--- src/rtl/gray_encoder_tx.sv ---
// gray_encoder_tx: accepts a 4-bit binary word, converts it to Gray code and
// sends it as a framed serial word: start bit (low), four data bits MSB-first,
// stop bit (high). Every bit lasts BIT_CYCLES clocks. Words above LIMIT are
// rejected with a one-cycle error pulse.
module gray_encoder_tx #(
  parameter int unsigned BIT_CYCLES = 4,
  parameter int unsigned LIMIT      = 9
) (
  input  logic       clk,
  input  logic       rst,
  input  logic [3:0] binary_code,
  input  logic       valid_in,
  output logic       ready_out,
  output logic [3:0] gray_code,
  output logic       serial_out,
  output logic       frame_out,
  output logic       done,
  output logic       error
);

  typedef enum logic [1:0] {
    IDLE  = 2'd0,
    START = 2'd1,
    DATA  = 2'd2,
    STOP  = 2'd3
  } state_t;

  state_t     state;
  state_t     state_next;
  logic [7:0] cnt;
  logic [1:0] bit_idx;
  logic       accept;
  logic       in_range;
  logic       bit_end;

  // Handshake, range check and end-of-bit-period detection
  always_comb begin
    ready_out = (state == IDLE) && !rst;
    accept    = valid_in && ready_out;
    in_range  = (32'(binary_code) <= LIMIT);
    bit_end   = (cnt == 8'(BIT_CYCLES - 1));
  end

  // State register plus bit-period counter and data bit index
  always_ff @(posedge clk) begin
    if (rst) begin
      state   <= IDLE;
      cnt     <= '0;
      bit_idx <= '0;
    end else begin
      state <= state_next;
      if (state_next != state) begin
        // both counters restart on every state change
        cnt     <= '0;
        bit_idx <= '0;
      end else if (state != IDLE) begin
        if (bit_end) begin
          cnt     <= '0;
          bit_idx <= bit_idx + 2'd1;
        end else begin
          cnt <= cnt + 8'd1;
        end
      end
    end
  end

  // Next-state logic
  always_comb begin
    state_next = state;
    case (state)
      IDLE:  if (accept && in_range)          state_next = START;
      START: if (bit_end)                     state_next = DATA;
      DATA:  if (bit_end && bit_idx == 2'd3)  state_next = STOP;
      STOP:  if (bit_end)                     state_next = IDLE;
      default:                                state_next = IDLE;
    endcase
  end

  // Registered Gray word and one-cycle done/error pulses
  always_ff @(posedge clk) begin
    if (rst) begin
      gray_code <= '0;
      done      <= 1'b0;
      error     <= 1'b0;
    end else begin
      done  <= (state == STOP) && (state_next == IDLE);
      error <= accept && !in_range;
      if (accept && in_range) begin
        gray_code <= binary_code ^ (binary_code >> 1);
      end
    end
  end

  // Serial line and frame indicator decoded from the current state
  always_comb begin
    serial_out = 1'b1;
    frame_out  = 1'b0;
    case (state)
      IDLE:  begin serial_out = 1'b1; frame_out = 1'b0; end
      START: begin serial_out = 1'b0; frame_out = 1'b0; end
      DATA:  begin serial_out = gray_code[2'd3 - bit_idx]; frame_out = 1'b1; end
      STOP:  begin serial_out = 1'b1; frame_out = 1'b0; end
      default: begin serial_out = 1'b1; frame_out = 1'b0; end
    endcase
  end

endmodule
--- config.mk ---
export PLATFORM = ihp-sg13g2
export DESIGN_NAME = gray_encoder_tx
export DESIGN_NICKNAME = d
export VERILOG_FILES = /design/src/rtl/gray_encoder_tx.sv
export SDC_FILE = /design/constraint.sdc
export NUM_CORES = 1
export LEC_CHECK = 0
export BUFFER_PORTS_ARGS = -buffer_cell sg13g2_buf_4
export CAP_MARGIN = 40
export CORE_AREA = 20 20 83 86
export DETAILED_ROUTE_END_ITERATION = 12
export DIE_AREA = 0 0 103 106
export GPL_TIMING_DRIVEN = 0
export PLACE_DENSITY_LB_ADDON = 0.1
export SLEW_MARGIN = 20
export SYNTH_ARGS = -nofsm -noshare
export SYNTH_HDL_FRONTEND = slang
export SYNTH_SLANG_ARGS = --single-unit
--- constraint.sdc ---
create_clock -name clk -period 1.51 [get_ports clk]
set_input_delay 0.302 -clock clk [delete_from_list [all_inputs] [get_ports clk]]
set_output_delay 0.302 -clock clk [all_outputs]
set_load 0.02 [all_outputs]
==> results by group, run 1 <==
Finish
  • Synth-to-Final Area Change: 22.6%
  • Fin area: about 2200 um^2
  • # diodes: 0
  • Share of cells above drive strength 1: between 10% and 20%
  • Final #Nets: ~150
  • Most frequent cells in the layout: dfrbpq_1, tiehi, buf_4

Pwr
  • Leakage: about 110 nW
  • VDD IR max: around 2600 uV
  • Power per cell area: 411 nW/um^2
  • Overall power: around 910 uW

Critical path
  • CP startpoint kind: register
  • Worst R2R Start: state[0]
  • R2r endpoint: bit_idx[1]
  • Crit path from: state[0]
  • Critical path class: register to register
  • WP data required: between 1.5 and 2 ns
  • Crit-path max FO: 8
  • R2R cell count: 7
  • CP endpoint kind: register
  • R2R setup slack: around 0.22 ns
  • CP Data Arrival Time: around 1.4 ns
  • Crit path to: bit_idx[1]

Timing
  • Fin crit period: 1.29 ns
  • Maximum clock rate: 777 MHz
  • Relative slew slack: ~85%
  • Setup TNS: 0 ns
  • Period utilisation layout: a little under nine tenths
  • Worst-Margin Slew: roughly 0.38 ns
  • Final hold viol count: 0
  • RSZ-0062 raised after global routing: false
  • Pins over their fanout limit: 0
  • Max Clock Skew: approximately 0.004 ns
  • Max-slew violation count: 0
  • Setup-failing EPs final: 0

CTS
  • CTS tree: done
  • Clock Sinks: 18
  • Clock-pin slew on the worst setup and hold paths: 0.06 ns
  • CTS Buffer Depth: 2
  • Worst skew pair latency: about 0.19 ns
  • H-Tree Depth: 2
  • Post-cts resize count: 0
  • Clk root buf: buf_2
  • Post-CTS setup buffers: 0
  • CTS Buf Count: 5
  • Hold-fix buffer count after cts: 0

Logic synthesis
  • Ys Warns: 1
  • Synth Register Bits: 18
  • Number of library cell types mapped by synthesis: 28
  • Yosys top cell by area: dfrbpq_1
  • Avg Cell Area, Syn: between 15 and 20 um^2
  • Post-Syn Area: about 1800 um^2
  • Sequential area share after synthesis: 49.0%
  • Synth Instances: between 100 and 150
  • Top cells by area, synth: dfrbpq_1, and3_1, xnor2_1, and2_1, nor2b_1
  • Yosys top cell area share: between 40 and 50%

Die
  • Die ar.: roughly 11000 um^2
  • N_taps: 0
  • Area of the core: 3770 um^2
  • Ports: 16
  • Site Rows: 16
  • Die Width: a little over 100 um
  • Chip height: between 100 and 150 um
  • Effective utilization at floorplan: 47.6%

Worst hold path
  • Hold Path Class: primary input to register

Route
  • Wl on Metal2: about 1500 um
  • Post-DRT Antenna Nets: 0
  • DRC violations left: 0
  • Iter 0 DRT Violations: just over 100
  • Drt total wl: slightly below 3000 um
  • Via/cell ratio: between 5 and 6
  • Via count: around 800
  • Metal4 WL: around 90 um
  • WL Metal3: roughly 1300 um
  • Total iterations of the first detailed-routing run: 4
  • Post-DR wirelength/cell: between 20 and 25 um

Placed design
  • GP Congestion: around 0.47
  • # port buffers: 14
  • Final HPWL DP: 2290 um
  • Placed cell areas: 2150 um^2

Global route
  • Largest net degree at the start of global routing: 9
  • Vias in the first global route: 778
  • Tot GR Track Use: 4.18%
  • Antenna violations before repair: 0
  • First-pass GRT wire length: between 4000 and 5000 um
  • Congestion Overflow GR: 0

Status
  • Status: complete, no violations

Run
  • Total of max-cap violations: 0
==> worst max-delay path, stage by stage (launching register included) <==
cell and delay, ns:
dfrbpq_1 0.20, buf_1 0.15, nor2b_1 0.11, and3_1 0.12
a221oi_1 0.20, buf_4 0.15, buf_2 0.12, nor2b_1 0.11
==> worst min path at each step <==
stage	startpoint	endpoint	slack, ns	depth (start not counted)
6_report	rst	state[0]	0.25	2
3_3_place_gp	gray_code[0]	gray_code[0]	0.32	2
3_5_place_dp	gray_code[2]	gray_code[2]	0.32	2
5_1_grt	rst	state[0]	0.22	2
2_1_floorplan	bit_idx[1]	bit_idx[1]	0.33	2
4_1_cts	rst	state[0]	0.23	2
==> kinds of logic (layout without fill, tap and decap cells) <==
family	Yosys count	after routing	share of synthesized area, %
XOR/XNOR	9	9	7.27
AO/OA/AOI/OAI	11	11	6.25
AND/OR/NAND/NOR	54	54	30.4
flip-flops	18	18	49.0
other	1	18	0.404
multiplexers	1	1	2.12
buffers and inverters	9	33	4.54
==> cell type report <==
class	instances	area, um^2
Fill cell	206	1570
Sequential cell	18	882
Multi-Input combinational cell	75	827
Timing Repair Buffer	17	227
Tie cell	18	131
Buffer	5	59.9
Clock buffer	5	45.4
Inverter	4	21.8
Clock inverter	2	10.9
==> power breakdown <==
part           switching, mW  internal (mW)
sequential           0.00486          0.655
clock                  0.103         0.0697
combinational         0.0383         0.0348
==> flip-flops by register name (all words and copies together), names as in the netlist <==
register   count
cnt            8
error          1
state          2
gray_code      4
bit_idx        2
done           1
==> cell usage after synthesis (all sizes together) <==
cell type	count
nand2b	1
nand2	3
mux4	1
a21oi	3
nor3	6
dfrbpq	18
xor2	3
a21o	1
xnor2	6
nand4	4
nor4	5
buf	5
a221oi	1
nand3	2
or2	1
tiehi	1
nor2	7
a22oi	2
nor2b	6
and2	7
and4	1
nand3b	2
o21ai	4
and3	9
inv	4
==> metal layers <==
layer	global-route usage, %	part of all wire [%]	vias to the layer above
Metal5	0	0	-
Metal1	-	-	440
Metal3	6.68	45	16
Metal2	10.5	52	338
Metal4	0.0920	3.1	0
==> through the flow <==
| step | hold WS, ns | cells | utilization [%] | worst slack (ns) |
|---|---|---|---|---|
| 3_3_place_gp | 0.318 | 134 | 56.3 | 0.304 |
| 4_1_cts | 0.235 | 144 | 58.4 | 0.147 |
| 3_5_place_dp | 0.317 | 137 | 56.9 | 0.0181 |
| 6_report | 0.245 | 144 | 58.4 | 0.222 |
| 5_1_grt | 0.225 | 144 | 58.4 | 0.0473 |
| 2_1_floorplan | 0.330 | 120 | - | 0.285 |
(Power assumes the default switching activity.)
==> run 2, diff against run 1 <==
Settings changed: ABC_AREA from default to 1, GPL_TIMING_DRIVEN 0 to 1.
==> run 2 against run 1 <==
Compared with the run above:
- synthesized area decreased by 2.2%
- first-iteration DRC count decreased by 65%
- maximum frequency increased by 6.8%
- synthesized cell count increased by 18%
- clock-buffer cell count unchanged
- via count increased by 2.8%
- clock skew increased by 0.0026 ns
- critical path type unchanged
- largest power group unchanged
==> results by group, run 2 <==
Status
  • Status: complete, no violations

Route
  • DRC violations left: 0
  • Post-DR wirelength/cell: 17.9 um
  • Via/cell ratio: 5.04
  • Wl on Metal2: 1590 um
  • WL Metal3: between 1000 and 1500 um
  • Drt total wl: slightly below 3000 um
  • Uppermost routed layer: Metal4
  • Total iterations of the first detailed-routing run: 4
  • Metal4 WL: roughly 50 um
  • Post-DRT Antenna Nets: 0
  • Via count: around 820
  • Iter 0 DRT Violations: 36

Critical path
  • Critical path class: register to register
  • Crit-path max FO: 8
  • CP startpoint kind: register
  • WP data required: between 1.5 and 2 ns
  • Critical path's largest stage delay: 0.24 ns
  • Critical path's top delay family: simple AND/OR/NAND/NOR gates
  • CP Data Arrival Time: around 1.3 ns
  • Worst path slowest cell: dfrbpq_1
  • CP cell instances: nor2_2 -> nand3_1 -> nor2_2 -> inv_4 -> nand2_2 -> nor2_2 -> nand2_2 -> buf_1 -> nor2_1
  • Most frequent CP cell: nor2_2
  • Buffers and inverters on the worst path: 2
  • CP endpoint kind: register

CTS
  • Clk root buf: buf_2
  • CTS tree: done
  • CTS Buffer Depth: 2
  • Post-cts resize count: 0
  • H-Tree Depth: 2
  • Worst skew pair latency: between 0.15 and 0.2 ns
  • Clock-pin slew on the worst setup and hold paths: about 0.060 ns
  • Clock Sinks: 18
  • Hold-fix buffer count after cts: 0
  • Post-CTS setup buffers: 0
  • CTS Buf Count: 5

Finish
  • # diodes: 0
  • Share of cells above drive strength 1: 17.3%
  • Max reg flops: 8
  • Reg area: just under 900 um^2
  • Synth-to-Final Area Change: 23.0%
  • Multi-input logic area: roughly 750 um^2
  • Most flops, register: cnt
  • Most frequent cells in the layout: inv_1, nor2_1, dfrbpq_1, tiehi, buf_4
  • # fillers: roughly 230
  • Regs by FF count: cnt: 8 flops, gray_code: 4 flops
  • Final #Nets: around 170

Die
  • Site Rows: 16
  • Effective utilization at floorplan: around 47%
  • Area of the core: approximately 3800 um^2
  • Chip height: 106 um
  • Die Width: approximately 100 um
  • Ports: 16
  • N_taps: 0
  • Die ar.: between 10000 and 15000 um^2

Timing
  • Pins over their fanout limit: 0
  • Worst setup margin: 0.304 ns
  • Max-slew violation count: 0
  • Max Clock Skew: 0.00666 ns
  • Maximum clock rate: approximately 830 MHz
  • Final hold viol count: 0
  • Setup TNS: 0 ns
  • Relative slew slack: slightly above 90%
  • RSZ-0062 raised after global routing: false
  • Period utilisation layout: between 70 and 80%
  • Fin crit period: about 1.2 ns
  • Worst-Margin Slew: between 0.2 and 0.25 ns
  • Setup-failing EPs final: 0

Logic synthesis
  • Top-count cell post-synth: nor2_1
  • Post-Syn Area: 1760 um^2
  • Number of library cell types mapped by synthesis: 21
  • Yosys top cell by area: dfrbpq_1
  • Synth Flop Type: dfrbpq_1
  • Avg Cell Area, Syn: 14.4 um^2
  • Top cells by area, synth: dfrbpq_1, nor2_1, inv_1, nand2_1, xnor2_1
  • Synth Instances: 122
  • Ys Warns: 1
  • Yosys top cell area share: around 50%
  • Synth Register Bits: 18
  • Synth top cells by count: nor2_1, inv_1, dfrbpq_1, nand2_1, a21oi_1
  • Sequential area share after synthesis: 50.2%

Global route
  • Vias in the first global route: 825
  • Antenna violations before repair: 0
  • Largest net degree at the start of global routing: 9
  • Congestion Overflow GR: 0
  • First-pass GRT wire length: 4930 um
  • Tot GR Track Use: under 10%

Placed design
  • Pre-CTS setup slack: around 0.21 ns
  • Final HPWL DP: approximately 2400 um
  • GP Congestion: 0.535
  • # port buffers: 15

Run
  • Total of max-cap violations: 0

Pwr
  • Power per cell area: approximately 420 nW/um^2
  • Leakage: around 110 nW
  • VDD IR max: 2150 uV
  • Overall power: 905 uW

Worst hold path
  • Hold Path Class: primary input to register
run 2: changes by cell type after synthesis, sizes merged, moves of 5 or more:
cell,change
nand2,+12
buf,-5
nor4,-5
and3,-8
inv,+16
and2,-6
a21oi,+6
nor2,+18
run 2: kinds of logic (layout without fill, tap and decap cells):
family	after synthesis	after routing	share of synthesized area [%]
buf+inv	20	43	6.50
compound gates	16	16	8.36
other cells	1	18	0.413
simple gates	60	60	28.8
flops	18	18	50.2
xor+xnor	7	7	5.78
run 2: per-layer routing:
layer | track usage, % | vias to the layer above
Metal1 | - | 459
Metal2 | 11.0 | 341
Metal3 | 6.39 | 16
Metal4 | 0 | 0
Metal5 | 0 | -
run 2: layout make-up:
class / count / share of cell area (%)
tie: 18 / 6.04
clock inverter: 2 / 0.503
timing repair buffer: 16 / 10.4
multi-input combinational: 83 / 34.9
sequential: 18 / 40.8
inverter: 20 / 5.29
clock buffer: 5 / 2.10
run 2: per-stage QoR:
step | util [%] | cell area, um^2 | hold slack [ns] | cells
after floorplan | - | 1880 | 0.295 | 139
after global placement | 55.8 | 2110 | 0.303 | 155
after detailed placement | 55.8 | 2110 | 0.307 | 155
after CTS | 57.3 | 2160 | 0.244 | 162
after global routing | 57.3 | 2160 | 0.234 | 162
final | 57.3 | 2160 | 0.250 | 162
run 2: worst reg2reg max path: cells and delay by family, from the launching register on:
family / cells / stage delay, ns
AND/OR/NAND/NOR: 7 / 0.62
flip-flops: 1 / 0.24
buffers and inverters: 2 / 0.23
run 2: worst paths after layout:
check | start | to | slack, ns | depth (start not counted)
max | state[0] | cnt[1] | 0.30 | 9
min | rst | state[0] | 0.25 | 2
max reg2reg | state[0] | cnt[1] | 0.30 | 9
min reg2reg | gray_code[0] | gray_code[0] | 0.32 | 2
run 2: power breakdown:
group | switching (mW) | internal, mW
sequential | 0.00547 | 0.655
combinational | 0.0376 | 0.0293
clock | 0.108 | 0.0698
total | 0.151 | 0.754
==> run 3, diff against run 2 <==
Clock period 1.51 ns to 1 ns, I/O delays scaled along.
==> run 3 against run 2 <==
Compared with the run above:
- the flow now finishes with violations (negative setup slack)
- clock power grew 53%
- hold slack worse by 0.024 ns
- cell count up 19%
- clock-buffer cell count is the same
- routed wire length increased by 20%
- critical path type is now register to output pin
- largest cell class unchanged
==> results by group, run 3 (synthesis gave the netlist of run 2 again) <==
Pwr
  • Overall power: between 1 and 1.5 mW
  • VDD IR max: 5840 uV
  • Leakage: 90.1 nW
  • Power per cell area: 556 nW/um^2

Critical path
  • CP startpoint kind: register
  • CP Data Arrival Time: approximately 0.9 ns
  • Worst path slowest cell: dfrbpq_2
  • Critical path's largest stage delay: ~0.20 ns
  • WP data required: approximately 0.80 ns
  • Crit-path max FO: 2
  • Critical path class: register to output pin
  • CP cell instances: buf_2 -> buf_8 -> nand2_2 -> inv_2 -> and3_1 -> a22oi_1 -> buf_4
  • CP endpoint kind: output pin
  • Buffers and inverters on the worst path: 4
  • Critical path's top delay family: buffers and inverters

Timing
  • Max-slew violation count: 0
  • Setup TNS: -0.820 ns
  • Relative slew slack: 94.6%
  • Setup-failing EPs final: 15
  • Period utilisation layout: 109%
  • Final Hold Slack: ~0.23 ns
  • Max Clock Skew: approximately 0.0064 ns
  • Worst-Margin Slew: between 0.1 and 0.15 ns
  • Worst setup margin: -0.0901 ns
  • Pins over their fanout limit: 0
  • Fin crit period: approximately 1.1 ns
  • Maximum clock rate: between 900 and 1000 MHz
  • RSZ-0062 raised after global routing: true
  • Final hold viol count: 0

Finish
  • Finished Layout Cells: 193
  • Most common cell after layout, fill and taps aside: buf_1
  • Final #Nets: 200
  • Fin area: between 2000 and 3000 um^2
  • Share of cells above drive strength 1: a little over 30%
  • Max reg flops: 8
  • End-of-flow core utilization: between 60 and 70%
  • # diodes: 0
  • Most flops, register: cnt
  • Most frequent cells in the layout: buf_1, inv_1, tiehi
  • Synth-to-Final Area Change: 45.3%
  • # fillers: between 200 and 250
  • Regs by FF count: cnt: 8 flops, gray_code: 4 flops

Route
  • Wl on Metal2: 1950 um
  • Via count: approximately 960
  • DRC violations left: 0
  • Drt total wl: ~3500 um
  • Post-DR wirelength/cell: 18.0 um
  • Via/cell ratio: 4.96
  • Iter 0 DRT Violations: 46
  • WL Metal3: around 1400 um
  • Post-DRT Antenna Nets: 0
  • Metal4 WL: between 80 and 90 um
  • Total iterations of the first detailed-routing run: 4

Global route
  • Vias in the first global route: between 900 and 1000
  • First-pass GRT wire length: roughly 5800 um
  • Congestion Overflow GR: 0
  • Antenna violations before repair: 0
  • Tot GR Track Use: between 4 and 5%
  • Largest net degree at the start of global routing: 9

Placed design
  • Dpl cells: approximately 170
  • Placed cell areas: between 2000 and 2500 um^2
  • Pre-CTS setup slack: -0.0344 ns
  • Final HPWL DP: between 2000 and 2500 um
  • GP Congestion: between 0.5 and 0.6
  • # port buffers: 15

Status
  • Failing checks: negative setup slack
  • Status: finished with violations

Die
  • Ports: 16
  • Die ar.: approximately 11000 um^2
  • Die Width: about 100 um
  • Site Rows: 16
  • Effective utilization at floorplan: a little under half
  • N_taps: 0
  • Chip height: between 100 and 150 um
  • Area of the core: roughly 3800 um^2

CTS
  • Hold-fix buffer count after cts: 0
  • Clock-pin slew on the worst setup and hold paths: roughly 0.060 ns
  • CTS Buffer Depth: 2
  • Clock Sinks: 18
  • CTS Buf Count: 5
  • CTS tree: done
  • Worst skew pair latency: about 0.2 ns
  • H-Tree Depth: 2
  • Clk root buf: buf_2

Run
  • Total of max-cap violations: 0

Worst hold path
  • Hold Path Class: primary input to register
## run 3: area by class of cell
type	count	area (um^2)	share of cell area, %
timing repair buffer	47	544	21.3
clock inverter	2	10.9	0.426
sequential	18	887	34.7
tie	18	131	5.11
clock buffer	5	45.4	1.78
multi-input combinational	83	816	32.0
inverter	20	120	4.69
## run 3: power breakdown
group	internal (mW)	total [mW]	switching, mW
Sequential	0.989	0.997	0.00758
Clock	0.105	0.273	0.167
Combinational	0.0760	0.152	0.0755
## run 3: path summary, 6_finish.rpt
path	startpoint	cells after the start	slack, ns	to
setup / recovery	state[1]	7	-0.09	serial_out
hold / removal	binary_code[2]	3	0.23	gray_code[2]
hold reg to reg	gray_code[0]	2	0.31	gray_code[0]
setup reg to reg	state[1]	10	-0.08	cnt[5]
## run 3: repair_timing
item,in CTS,in global routing
pin swaps,7,9
setup buffers,15,7
gates resized for setup,15,19
endpoints found under the setup margin,10,20
## run 3: layer usage
| metal | vias up | track usage (%) | part of all wire (%) |
|---|---|---|---|
| Metal3 | 17 | 7.24 | 41 |
| Metal4 | 0 | 0 | 2.5 |
| Metal2 | 419 | 13.7 | 56 |
| Metal1 | 522 | - | - |
| Metal5 | - | 0 | 0 |
## run 3: worst reg2reg max path: cells and delay by family (launching register included)
family	cells	stage delay [ns]
buffers and inverters	4	0.33
and+or+nand+nor	5	0.33
DFF	1	0.20
AOI/OAI and AO/OA	1	0.10
